==> src/rtl/alu_ctrl.sv <==
// Sequencing controller for an external 8-bit ALU: fetches one instruction,
// drives the ALU for one cycle, then writes the result back to a 4-entry register file.
module alu_ctrl (
  input  logic       clk,
  input  logic       rst_n,
  input  logic       instr_valid,
  input  logic [8:0] instr,
  output logic       instr_ready,
  output logic [3:0] alu_cmd,
  output logic [7:0] alu_a,
  output logic [7:0] alu_b,
  output logic       alu_sc_i,
  input  logic [7:0] alu_rslt,
  input  logic       alu_sc_o,
  output logic       done,
  output logic       illegal,
  output logic [2:0] flags,
  input  logic [1:0] dbg_sel,
  output logic [7:0] dbg_data
);

  localparam logic [1:0] S_IDLE = 2'd0;
  localparam logic [1:0] S_EXEC = 2'd1;
  localparam logic [1:0] S_WB   = 2'd2;

  logic [1:0] state;
  logic [8:0] instr_q;
  logic [7:0] regs [4];
  logic       carry;
  logic       zero;
  logic       parity;
  logic       illegal_q;

  logic [3:0] op;
  logic [1:0] ra;
  logic       op_illegal;
  logic       op_uses_imm;

  assign op = instr_q[8:5];
  assign ra = instr_q[4:3];

  always_comb begin
    op_illegal  = (op == 4'b0011) || (op == 4'b0100) || (op == 4'b0110);
    op_uses_imm = (op == 4'b0010) || (op == 4'b1011) || (op == 4'b1100);
  end

  // Operands are read in EXEC and the write lands on the closing edge, so ra==rb sees the old value.
  always_ff @(posedge clk or negedge rst_n) begin
    if (!rst_n) begin
      state     <= S_IDLE;
      instr_q   <= '0;
      illegal_q <= 1'b0;
      carry     <= 1'b0;
      zero      <= 1'b0;
      parity    <= 1'b0;
      for (int i = 0; i < 4; i++) regs[i] <= '0;
    end else begin
      case (state)
        S_IDLE: begin
          if (instr_valid) begin
            instr_q <= instr;
            state   <= S_EXEC;
          end
        end
        S_EXEC: begin
          state     <= S_WB;
          illegal_q <= op_illegal;
          if (!op_illegal) begin
            regs[ra] <= alu_rslt;
            carry    <= alu_sc_o;
            zero     <= (alu_rslt == 8'h00);
            parity   <= ^alu_rslt;
          end
        end
        S_WB: begin
          state     <= S_IDLE;
          illegal_q <= 1'b0;
        end
        default: state <= S_IDLE;
      endcase
    end
  end

  // ALU interface is quiet outside EXEC so the ALU never sees stale operands.
  always_comb begin
    alu_cmd  = 4'd0;
    alu_a    = 8'd0;
    alu_b    = 8'd0;
    alu_sc_i = 1'b0;
    if (state == S_EXEC) begin
      alu_cmd  = op;
      alu_a    = regs[ra];
      alu_b    = op_uses_imm ? {5'd0, instr_q[2:0]} : regs[instr_q[1:0]];
      alu_sc_i = carry;
    end
  end

  assign instr_ready = (state == S_IDLE);
  assign done        = (state == S_WB);
  assign illegal     = (state == S_WB) && illegal_q;
  assign flags       = {carry, zero, parity};
  assign dbg_data    = regs[dbg_sel];

endmodule

==> config.mk <==
export PLATFORM = ihp-sg13g2
export DESIGN_NAME = alu_ctrl
export DESIGN_NICKNAME = d
export VERILOG_FILES = /design/src/rtl/alu_ctrl.sv
export SDC_FILE = /design/constraint.sdc
export NUM_CORES = 1
export LEC_CHECK = 0
export BUFFER_PORTS_ARGS = -buffer_cell sg13g2_buf_2
export CORE_ASPECT_RATIO = 1.75
export CORE_MARGIN = 20
export CORE_UTILIZATION = 50
export CTS_CLUSTER_DIAMETER = 60
export DETAILED_ROUTE_END_ITERATION = 8
export PLACE_DENSITY = 0.74
export SLEW_MARGIN = 20
export SYNTH_ARGS = -nofsm -noshare
export SYNTH_HDL_FRONTEND = slang
export SYNTH_SLANG_ARGS = --single-unit
==> constraint.sdc <==
create_clock -name clk -period 3.6 [get_ports clk]
set_input_delay 1.08 -clock clk [delete_from_list [all_inputs] [get_ports clk]]
set_output_delay 1.08 -clock clk [all_outputs]
set_load 0.05 [all_outputs]
Yosys cells after proc, flatten, opt, wreduce, memory -nomap -nowiden --
Index checks and enable logic that the tools add are counted.
Storage, ports and cells: bits in registers 47, input port bits 23, output and inout bits 35, logic and storage cells 59
Operators by class: magnitude comparators 4, equal/unequal tests 9, mux-type cells 20, bitwise logic cells 4, reduce and logical (&&, ||, !) cells 12
Operators by type and width (number):
- $mux W8 | 10
- $bmux W8 S2 | 3
- $bwmux W32 | 1
- $demux W8 S2 | 1
- $ge A3 B3 Y1 const B | 3
- $not A2 Y3 | 3
- $eq A4 B2 Y1 const B | 2
- $eq A4 B3 Y1 const B | 2
- $eq A4 B4 Y1 const B | 2
- $logic_not A8 Y1 | 1
- $reduce_xor A8 Y1 | 1
- $logic_or A1 B1 Y1 | 4
- $mux W4 | 1
- $pmux W2 S2 | 1
- $reduce_and A2 Y1 | 2
- $lt A3 B1 Y1 const B | 1
- $eq A2 B1 Y1 const B | 1
- $eq A2 B2 Y1 const B | 1
- $logic_and A1 B1 Y1 | 2
- $logic_not A2 Y1 | 1
- $mux W2 | 1
- $ne A2 B2 Y1 const B | 1
- $pmux W1 S2 | 1
- $reduce_bool A2 Y1 | 1
- 2 further kinds | 2

Longest topological paths before layout --
Gate-level depths: netlist of run 1.
word-level depth 6, depth in mapped cells 5, mapped depth without buffers 4

Least setup slack after synthesis of run 1 --
No wires, ideal clock.
path kind input to output, start input dbg_sel[0], end output dbg_data[1], arrival 1.766 ns, required time 2.520 ns, setup slack 0.754 ns, cell stages on the path 2, path buffers 1, cells stage by stage buf_1 > mux4_1
Between the ends: longest elaborated chain between the ends 4
RTL lines:
- start, declared | RTL line 18 | input logic [1:0] dbg_sel,
- $not A2 Y3 (not written as such) | RTL line 102 | assign dbg_data = regs[dbg_sel];
- $bmux W8 S2 | RTL line 102
- $mux W8 (not written as such) (2 in series) | RTL line 102
- end, declared | RTL line 19 | output logic [7:0] dbg_data
Every way passes these cells. The select of a mux whose other input is x is not followed.

Worst setup path in the final report of run 1 --
start input dbg_sel[0], end output dbg_data[6]
Same word-level chain as after synthesis.

==> flow_metrics.env, run 1 <==
export IMPL_yosysTopAreaCell="dfrbpq_1"
export IMPL_setup_violations=0
export IMPL_die_width_um=113.9
export IMPL_maxCapViolations=0
export IMPL_cts_setup_buffers=0
export IMPL_grt_antenna_before_repair=0
export IMPL_cts_buffer_depth=2
export IMPL_die_h_um=169.3
export IMPL_gp_congestion=0.5556
export IMPL_cp_top_family="buffers and inverters"
export IMPL_netlist_area_mm2=0.004774
export IMPL_p_leak_nw=269.4
export IMPL_metal3_length_um=4024
export IMPL_ys_types=25
export IMPL_start_util=0.5211
export IMPL_fin_cells=263
export IMPL_final_core_util=0.5922
export IMPL_crit_type="input pin to output pin"
export IMPL_seqCellArea_mm2=0.002302
export IMPL_worstSetupEndpointType="output pin"
export IMPL_dp_slack_ns=0.8107
export IMPL_netlist_instances=194
export IMPL_drt_total_wl_um=9404
export IMPL_cts_made_buffers=9
export IMPL_cts_tree="built"
export IMPL_cp_slowest_stage_delay_ns=0.29
export IMPL_fin_ws_ns=0.7989
export IMPL_cpMaxStageDelayCell="mux4_1"
export IMPL_power_density_mw_per_mm2=389.3
export IMPL_synth_xor_area_frac=0.02433
export IMPL_netlist_area_leader_share=0.4823
export IMPL_dr_first_iter_drc_count=55
export IMPL_cp_data_arrival_time_ns=1.72
export IMPL_post_route_period_util=0.7781
export IMPL_pin_count=58
export IMPL_grt_max_degree=9
export IMPL_routed_via_count=1768
export IMPL_power_mw=2.112
export IMPL_yosys_most_used_dff="dfrbpq_1"
export IMPL_grt_pass1_vias=1873
export IMPL_crit_buf_inv=2
export IMPL_yosys_warnings=1
export IMPL_critPathLaunchType="input pin"
export IMPL_status="completed"
export IMPL_drc=0
export IMPL_synth_comb_area_leader="multiplexers"
export IMPL_fin_skew_ns=0.004701
export IMPL_cts_sinks=47
export IMPL_crit_path_cell_trace="buf_2, mux4_1, buf_2"
export IMPL_synthTopCellsByArea="dfrbpq_1 48%, mux4_1 18%, mux2_1 17%"
export IMPL_hpwl_um=7329
export IMPL_portBuffers=57
export IMPL_crit_top_cell="buf_2"
export IMPL_ant_nets=0
export IMPL_wl_metal4_um=116
export IMPL_htreeDepth=3
export IMPL_wl_per_cell_um=35.76
export IMPL_well_tap_count=0
export IMPL_synthMuxAreaShare=0.3508
export IMPL_diodes=0
export IMPL_tns_ns=0
export IMPL_cts_resized=0
export IMPL_slew_violations=0
export IMPL_die_area_mm2=0.01927
export IMPL_synth_compound_area_share=0.01482
export IMPL_drive_above_1_share=0.2776
export IMPL_metal2_length_um=5263
export IMPL_period_needed_ns=2.801
export IMPL_grt_usage=0.06995
export IMPL_synth_seq_cells=47
export IMPL_required_ns=2.52
export IMPL_synth_most_common_cell="dfrbpq_1"
export IMPL_firstDrtPassIters=4
export IMPL_tightest_slew_ns=0.6499
export IMPL_finalNetCount=287
export IMPL_grt_pass1_wl_um=13960
export IMPL_clk_pin_slew_ns=0.04
export IMPL_maxSlewHeadroom=0.7408
export IMPL_dp_cells=253
export IMPL_coreArea_mm2=0.009161
export IMPL_peakVddDrop_uv=2264
export IMPL_multi_input_area_mm2=0.002337
export IMPL_yosys_area_share_simple=0.09958
export IMPL_max_clock_freq_mhz=357.0
export IMPL_clk_latency_ns=0.23
export IMPL_syn2layout_area_growth_pct=13.65
export IMPL_via_per_inst=6.722
export IMPL_syn_nets=217
export IMPL_rsz0062_at_grt="no"
export IMPL_timing_hold_violations_final=0
export IMPL_grt_ovfl_total=0
export IMPL_fill_cells=461
export IMPL_worst_path_max_fanout=8
export IMPL_root_buffer="buf_4"
export IMPL_synth_common_cells="47 x dfrbpq_1, 45 x mux2_1, 22 x mux4_1"
export IMPL_rows=33
export IMPL_ys_seq_area_frac=0.4823
export IMPL_min_path_type="flop to flop"
export IMPL_synth_area_per_cell_um2=24.61
export IMPL_ctsHoldBuffers=0
export IMPL_drv_fanout=0
[sequential cells by signal, summed over array words and instances (netlist names)]
name	count
regs	32
instr_q	9
state	2
carry	1
illegal_q	1
parity	1
zero	1
[tightest hold or removal path, stage by stage (launching register included)]
cell,delay (ns)
dfrbpq_1,0.19
nor2_1,0.06
nor3_1,0.04
[through the flow]
step	hold slack [ns]	cell area [um2]
floorplan	0.2840	4774
global placement	0.2979	5289
detailed placement	0.3131	5289
CTS	0.3258	5425
global route	0.3342	5425
finish	0.3207	5425
[cell usage in the layout, fill, tap and decap left out]
| cell | count |
|---|---|
| a22oi_1 | 1 |
| o21ai_1 | 2 |
| a21oi_2 | 1 |
| nand2b_1 | 5 |
| nor2_1 | 3 |
| nor2b_1 | 9 |
| mux2_2 | 1 |
| nand2_1 | 3 |
| and3_1 | 2 |
| mux2_1 | 45 |
| mux4_1 | 22 |
| nor3_1 | 3 |
| and2_1 | 15 |
| buf_4 | 9 |
| nor4_1 | 2 |
| xnor2_1 | 7 |
| inv_1 | 5 |
| or4_2 | 1 |
| nor4_2 | 3 |
| dfrbpq_1 | 47 |
| buf_1 | 14 |
| a21oi_1 | 3 |
| xor2_1 | 1 |
| buf_2 | 58 |
| nand3b_1 | 1 |
[where the power goes]
group	internal [mW]	switching, mW	total [mW]
clock network	0.0926	0.108	0.201
registers	1.00	0.155	1.16
logic	0.397	0.359	0.756
[layer usage]
layer   track usage  vias up  share of wire
Metal5            0        -              0
Metal4     0.001961        0          0.012
Metal3       0.1014       17           0.43
Metal2       0.1856      835           0.56
Metal1            -      916              -
[cell families after synthesis]
group / after synthesis
mux: 68
flops: 47
simple gates: 47
buf+inv: 17
compound gates: 7
xor+xnor: 8
[final timing paths]
kind / cells past startpoint / slack (ns) / end / startpoint
setup / recovery: 3 / 0.80 / dbg_data[6] / dbg_sel[0]
hold / removal: 2 / 0.32 / illegal_q / illegal_q
setup reg to reg: 4 / 1.90 / regs[20] / instr_q[3]
hold reg to reg: 2 / 0.32 / illegal_q / illegal_q
max in group asynchronous: 4 / 1.78 / regs[14] / rst_n
min in group asynchronous: 1 / 1.10 / regs[28] / rst_n
[area by class of cell]
class                      instances  share of cell area
multi-input combinational        130              0.4308
sequential                        47              0.4244
timing repair buffer              72              0.1157
clock buffer                       9             0.02408
inverter                           4            0.004013
clock inverter                     1            0.001003
Note: power is estimated with default switching activity, not from simulation.
==> run 2, diff against run 1 <==
--- a/config.mk
+++ b/config.mk
@@ -5,6 +5,7 @@
 export SDC_FILE = /design/constraint.sdc
 export NUM_CORES = 1
 export LEC_CHECK = 0
+export ABC_AREA = 1
 export BUFFER_PORTS_ARGS = -buffer_cell sg13g2_buf_2
 export CORE_ASPECT_RATIO = 1.75
 export CORE_MARGIN = 20
==> constraint.sdc (replaced) <==
create_clock -name clk -period 2.9 [get_ports clk]
set_input_delay 0.87 -clock clk [delete_from_list [all_inputs] [get_ports clk]]
set_output_delay 0.87 -clock clk [all_outputs]
set_load 0.05 [all_outputs]
==> run 2 against run 1 <==
Net effect:
- routed wire length increased by 16%
- non-clock buffer count increased by 16
- largest power group unchanged
- register-to-register slack got worse by 0.56 ns
- final cell count increased by 60%
- critical path type is now flop to output pin
==> flow_metrics.env, run 2 <==
export IMPL_grt_pass1_vias=2583
export IMPL_ys_seq_area_frac=0.4685
export IMPL_mostFrequentLayoutCell="nand2_1"
export IMPL_netlist_area_leader_share=0.4685
export IMPL_fin_cells=422
export IMPL_portBuffers=57
export IMPL_yosys_most_used_dff="dfrbpq_1"
export IMPL_firstDrtPassIters=4
export IMPL_drive_above_1_share=0.1754
export IMPL_tns_ns=0
export IMPL_required_ns=2.03
export IMPL_cts_buffer_depth=2
export IMPL_grt_max_degree=9
export IMPL_netlist_instances=342
export IMPL_well_tap_count=0
export IMPL_crit_top_cell="nor2_1"
export IMPL_metal2_length_um=5771
export IMPL_synth_most_common_cell="nand2_1"
export IMPL_crit_buf_inv=2
export IMPL_worstSetupEndpointType="output pin"
export IMPL_gp_congestion=0.5210
export IMPL_wl_per_cell_um=25.88
export IMPL_pin_count=58
export IMPL_cts_tree="built"
export IMPL_cts_sinks=47
export IMPL_cp_data_arrival_time_ns=1.54
export IMPL_fin_skew_ns=0.001631
export IMPL_layout_common_cells="72 x nand2_1, 57 x buf_2, 47 x dfrbpq_1"
export IMPL_maxCapViolations=0
export IMPL_place_area_mm2=0.005489
export IMPL_rows=33
export IMPL_via_per_inst=6.273
export IMPL_cp_slowest_stage_delay_ns=0.31
export IMPL_root_buffer="buf_4"
export IMPL_peakVddDrop_uv=3507
export IMPL_wl_metal4_um=720
export IMPL_grt_usage=0.08045
export IMPL_setup_violations=0
export IMPL_crit_type="flop to output pin"
export IMPL_use_metal3=0.1133
export IMPL_p_leak_nw=250.4
export IMPL_clk_latency_ns=0.23
export IMPL_regMostFlops="regs"
export IMPL_grt_pass1_wl_um=17130
export IMPL_drc=0
export IMPL_maxSlewHeadroom=0.8471
export IMPL_routed_via_count=2647
export IMPL_dp_cells=412
export IMPL_hold_worst_slack_ns=0.3132
export IMPL_dp_slack_ns=0.5295
export IMPL_drt_total_wl_um=10920
export IMPL_tightest_slew_ns=0.3834
export IMPL_cts_setup_buffers=0
export IMPL_yosys_warnings=1
export IMPL_largest_reg_flops=32
export IMPL_final_core_util=0.6061
export IMPL_top_regs="regs x32, instr_q x9, state x2"
export IMPL_post_route_period_util=0.8325
export IMPL_htreeDepth=3
export IMPL_busiest_layer="Metal2"
export IMPL_diodes=0
export IMPL_cts_made_buffers=9
export IMPL_yosysTopAreaCell="dfrbpq_1"
export IMPL_fin_ws_ns=0.4858
export IMPL_multi_input_area_mm2=0.002313
export IMPL_ctsHoldBuffers=0
export IMPL_seqCellArea_mm2=0.002302
export IMPL_cts_resized=0
export IMPL_synthTopCellsByArea="dfrbpq_1 47%, nand2_1 11%, o21ai_1 7.9%"
export IMPL_dr_first_iter_drc_count=219
export IMPL_fill_cells=543
export IMPL_design_area_mm2=0.005625
export IMPL_syn_nets=365
export IMPL_netlist_area_mm2=0.004915
export IMPL_slew_violations=0
export IMPL_grt_antenna_before_repair=0
export IMPL_cpMaxStageDelayCell="o21ai_1"
export IMPL_ant_nets=0
export IMPL_min_path_type="flop to flop"
export IMPL_die_area_mm2=0.01967
export IMPL_synth_area_per_cell_um2=14.37
export IMPL_synth_common_cells="72 x nand2_1, 47 x dfrbpq_1, 43 x o21ai_1"
export IMPL_max_clock_freq_mhz=414.2
export IMPL_metal3_length_um=4431
export IMPL_finalNetCount=446
export IMPL_drv_fanout=0
export IMPL_power_mw=2.478
export IMPL_period_needed_ns=2.414
export IMPL_worst_path_max_fanout=7
export IMPL_crit_path_cell_trace="inv_1, nor2_1, nor2_1, o21ai_1, nand2_1, a21oi_1, buf_2"
export IMPL_rsz0062_at_grt="no"
export IMPL_synth_seq_cells=47
export IMPL_die_width_um=115.0
export IMPL_ys_types=24
export IMPL_syn2layout_area_growth_pct=14.43
export IMPL_cp_top_family="compound AO/OA/AOI/OAI gates"
export IMPL_status="completed"
export IMPL_die_h_um=171.2
export IMPL_hpwl_um=8850
export IMPL_grt_ovfl_total=0
export IMPL_coreArea_mm2=0.009281
export IMPL_power_density_mw_per_mm2=440.6
export IMPL_grt_use_metal4=0
export IMPL_critPathLaunchType="flop"
export IMPL_clk_pin_slew_ns=0.04
export IMPL_timing_hold_violations_final=0
export IMPL_grt_util_metal2=0.2196
export IMPL_start_util=0.5296
## run 2: cell types whose count changed in the layout (fill, tap and decap cells not counted), moves of 14 or more
| cell | delta |
|---|---|
| buf_1 | +17 |
| mux4_1 | -22 |
| mux2_1 | -39 |
| and2_1 | -14 |
| o21ai_1 | +41 |
| nand2_1 | +69 |
| a21oi_1 | +38 |
| inv_1 | +20 |
| a22oi_1 | +23 |
| nor2_1 | +15 |
## run 2: logic make-up (layout without fill, tap and decap cells)
logic type,Yosys count,in the layout,share of synthesized area
AO/OA/AOI/OAI,108,108,0.2080
multiplexers,7,7,0.02621
flip-flops,47,47,0.4685
buffers and inverters,42,122,0.06092
XOR/XNOR,9,9,0.02658
AND/OR/NAND/NOR,129,129,0.2097
## run 2: layout make-up
class / count / share of cell area
Clock buffer: 9 / 0.02323
Clock inverter: 1 / 0.0009677
Inverter: 24 / 0.02323
Multi-Input combinational cell: 253 / 0.4113
Sequential cell: 47 / 0.4094
Timing Repair Buffer: 88 / 0.1319
## run 2: per-layer routing
metal | vias up | part of all wire
Metal4 | 0 | 0.066
Metal5 | - | 0
Metal3 | 105 | 0.41
Metal1 | 1358 | -
Metal2 | 1184 | 0.53
## run 2: final timing paths
| kind | startpoint | end | slack [ns] | cells after the start |
|---|---|---|---|---|
| worst min-delay path | parity | parity | 0.31 | 2 |
| worst min register to register | parity | parity | 0.31 | 2 |
| worst max-delay path | instr_q[5] | alu_b[6] | 0.49 | 7 |
| worst max register to register | state[0] | regs[8] | 1.34 | 8 |
| min in group asynchronous | rst_n | regs[25] | 0.88 | 1 |
| max in group asynchronous | rst_n | regs[29] | 1.45 | 3 |
## run 2: power by group
part	total, mW	switching [mW]	internal (mW)
Combinational	0.808	0.513	0.294
Sequential	1.42	0.180	1.24
Clock	0.253	0.138	0.115
## run 2: tightest hold or removal path: cells and delay by family (launching register included)
| kind | cells | cell delay (ns) |
|---|---|---|
| DFF | 1 | 0.18 |
| and+or+nand+nor | 2 | 0.09 |
==> run 3, diff against run 2 <==
==> constraint.sdc (replaced) <==
create_clock -name clk -period 2.42 [get_ports clk]
set_input_delay 0.726 -clock clk [delete_from_list [all_inputs] [get_ports clk]]
set_output_delay 0.726 -clock clk [all_outputs]
set_load 0.05 [all_outputs]
==> run 3 against run 2 <==
Net effect:
- sequential share of layout area fell by 0.11 points
- combinational power rose by 20%
- first-iteration DRC count fell by 11%
- largest power group unchanged
- count of clock-buffer cells in the layout did not move
- critical endpoint is now alu_a[7]
- global-route usage barely moved
- power rose by 20%
- register-to-register slack got worse by 0.45 ns
==> flow_metrics.env, run 3 (synthesis gave the netlist of run 2 again) <==
export IMPL_required_ns=1.69
export IMPL_cts_made_buffers=9
export IMPL_grt_max_degree=9
export IMPL_die_width_um=115.0
export IMPL_maxCapViolations=0
export IMPL_syn2layout_area_growth_pct=14.73
export IMPL_clkPwrFrac=0.101
export IMPL_ant_nets=0
export IMPL_drc=0
export IMPL_intPower_mw=1.975
export IMPL_rows=33
export IMPL_htreeDepth=3
export IMPL_grt_pass1_wl_um=16890
export IMPL_tightest_slew_ns=0.2652
export IMPL_pin_count=58
export IMPL_via_per_inst=6.311
export IMPL_firstDrtPassIters=4
export IMPL_hold_worst_slack_ns=0.3068
export IMPL_worst_path_max_fanout=8
export IMPL_wl_per_cell_um=25.91
export IMPL_grt_ovfl_total=0
export IMPL_p_leak_nw=247.5
export IMPL_die_area_mm2=0.01967
export IMPL_cts_tree="built"
export IMPL_dr_first_iter_drc_count=195
export IMPL_grt_pass1_vias=2535
export IMPL_power_density_mw_per_mm2=527.3
export IMPL_min_path_type="flop to flop"
export IMPL_grt_use_metal4=0
export IMPL_gp_congestion=0.5231
export IMPL_start_util=0.5296
export IMPL_largest_reg_flops=32
export IMPL_mostFrequentLayoutCell="nand2_1"
export IMPL_grt_usage=0.08008
export IMPL_well_tap_count=0
export IMPL_worstSetupEndpointType="output pin"
export IMPL_top_regs="regs x32, instr_q x9, state x2"
export IMPL_crit_type="flop to output pin"
export IMPL_use_metal3=0.1139
export IMPL_grt_antenna_before_repair=0
export IMPL_die_h_um=171.2
export IMPL_slew_violations=0
export IMPL_cts_resized=0
export IMPL_coreArea_mm2=0.009281
export IMPL_timing_hold_violations_final=0
export IMPL_pwr_share_comb=0.325
export IMPL_cts_buffer_depth=2
export IMPL_regMostFlops="regs"
export IMPL_netSwitchingPower_mw=0.9979
export IMPL_drt_total_wl_um=10990
export IMPL_maxSlewHeadroom=0.8942
export IMPL_finalNetCount=448
export IMPL_tns_ns=0
export IMPL_setup_violations=0
export IMPL_clk_pin_slew_ns=0.05
export IMPL_grt_util_metal2=0.2172
export IMPL_drv_fanout=0
export IMPL_rsz0062_at_grt="no"
export IMPL_cp_data_arrival_time_ns=1.38
export IMPL_cts_sinks=47
export IMPL_peakVddDrop_uv=5767
export IMPL_portBuffers=57
export IMPL_cts_setup_buffers=0
export IMPL_ctsHoldBuffers=0
export IMPL_busiest_layer="Metal2"
export IMPL_post_route_period_util=0.8700
export IMPL_drive_above_1_share=0.1745
export IMPL_hpwl_um=8733
export IMPL_status="completed"
export IMPL_root_buffer="buf_4"
export IMPL_routed_via_count=2676
export IMPL_fill_cells=540
export IMPL_clk_latency_ns=0.23
export IMPL_p_sw_frac=0.3356
export IMPL_seqPwrFrac=0.574
export IMPL_max_clock_freq_mhz=475.0
export IMPL_critPathLaunchType="flop"
export IMPL_diodes=0
export IMPL_layout_common_cells="72 x nand2_1, 57 x buf_2, 47 x dfrbpq_1"
export IMPL_fin_skew_ns=0.004881
export IMPL_period_needed_ns=2.105
## run 3: through the flow
step	power [mW]	cells	setup slack, ns	util	area [um2]
5_1_grt	3.131	424	0.1575	0.6076	5639
6_report	2.973	424	0.3147	0.6076	5639
3_5_place_dp	2.676	414	0.3695	0.5930	5503
4_1_cts	2.974	424	0.2683	0.6076	5639
2_1_floorplan	2.361	342	0.1716	-	4915
3_3_place_gp	2.648	414	0.3831	0.5930	5503
## run 3: critical path: stages (launching register included)
cell and delay [ns]:
dfrbpq_1 0.20, nor2b_2 0.21, inv_1 0.21, buf_1 0.22, a21oi_1 0.13, buf_2 0.18
## run 3: routing by layer
| metal | share of wire | wire (um) | up-vias |
|---|---|---|---|
| Metal5 | 0 | 0 | - |
| Metal4 | 0.026 | 284 | 0 |
| Metal3 | 0.41 | 4556 | 76 |
| Metal2 | 0.56 | 6144 | 1238 |
| Metal1 | - | - | 1362 |
## run 3: power groups by stage
| stage | Sequential [mW] | Clock, mW | Combinational, mW |
|---|---|---|---|
| after floorplan | 1.63 | 0 | 0.732 |
| after global placement | 1.71 | 0 | 0.942 |
| after detailed placement | 1.71 | 0 | 0.963 |
| after CTS | 1.70 | 0.305 | 0.968 |
| after global routing | 1.74 | 0.334 | 1.06 |
| final | 1.71 | 0.299 | 0.966 |
## run 3: worst paths after layout
check | startpoint | endpoint | slack, ns | depth (start not counted)
worst max-delay path | state[0] | alu_a[7] | 0.31 | 5
worst min-delay path | parity | parity | 0.31 | 2
worst max register to register | state[0] | regs[16] | 0.89 | 8
worst min register to register | parity | parity | 0.31 | 2
max in group asynchronous | rst_n | regs[6] | 1.18 | 3
min in group asynchronous | rst_n | regs[0] | 0.69 | 1
## run 3: final cells by class
type                       instances  area (um2)  share of cell area
clock buffer                       9       130.6             0.02317
sequential                        47        2302              0.4083
clock inverter                     1       5.443           0.0009653
timing repair buffer              90       756.6              0.1342
multi-input combinational        253        2313              0.4102
inverter                          24       130.6             0.02317
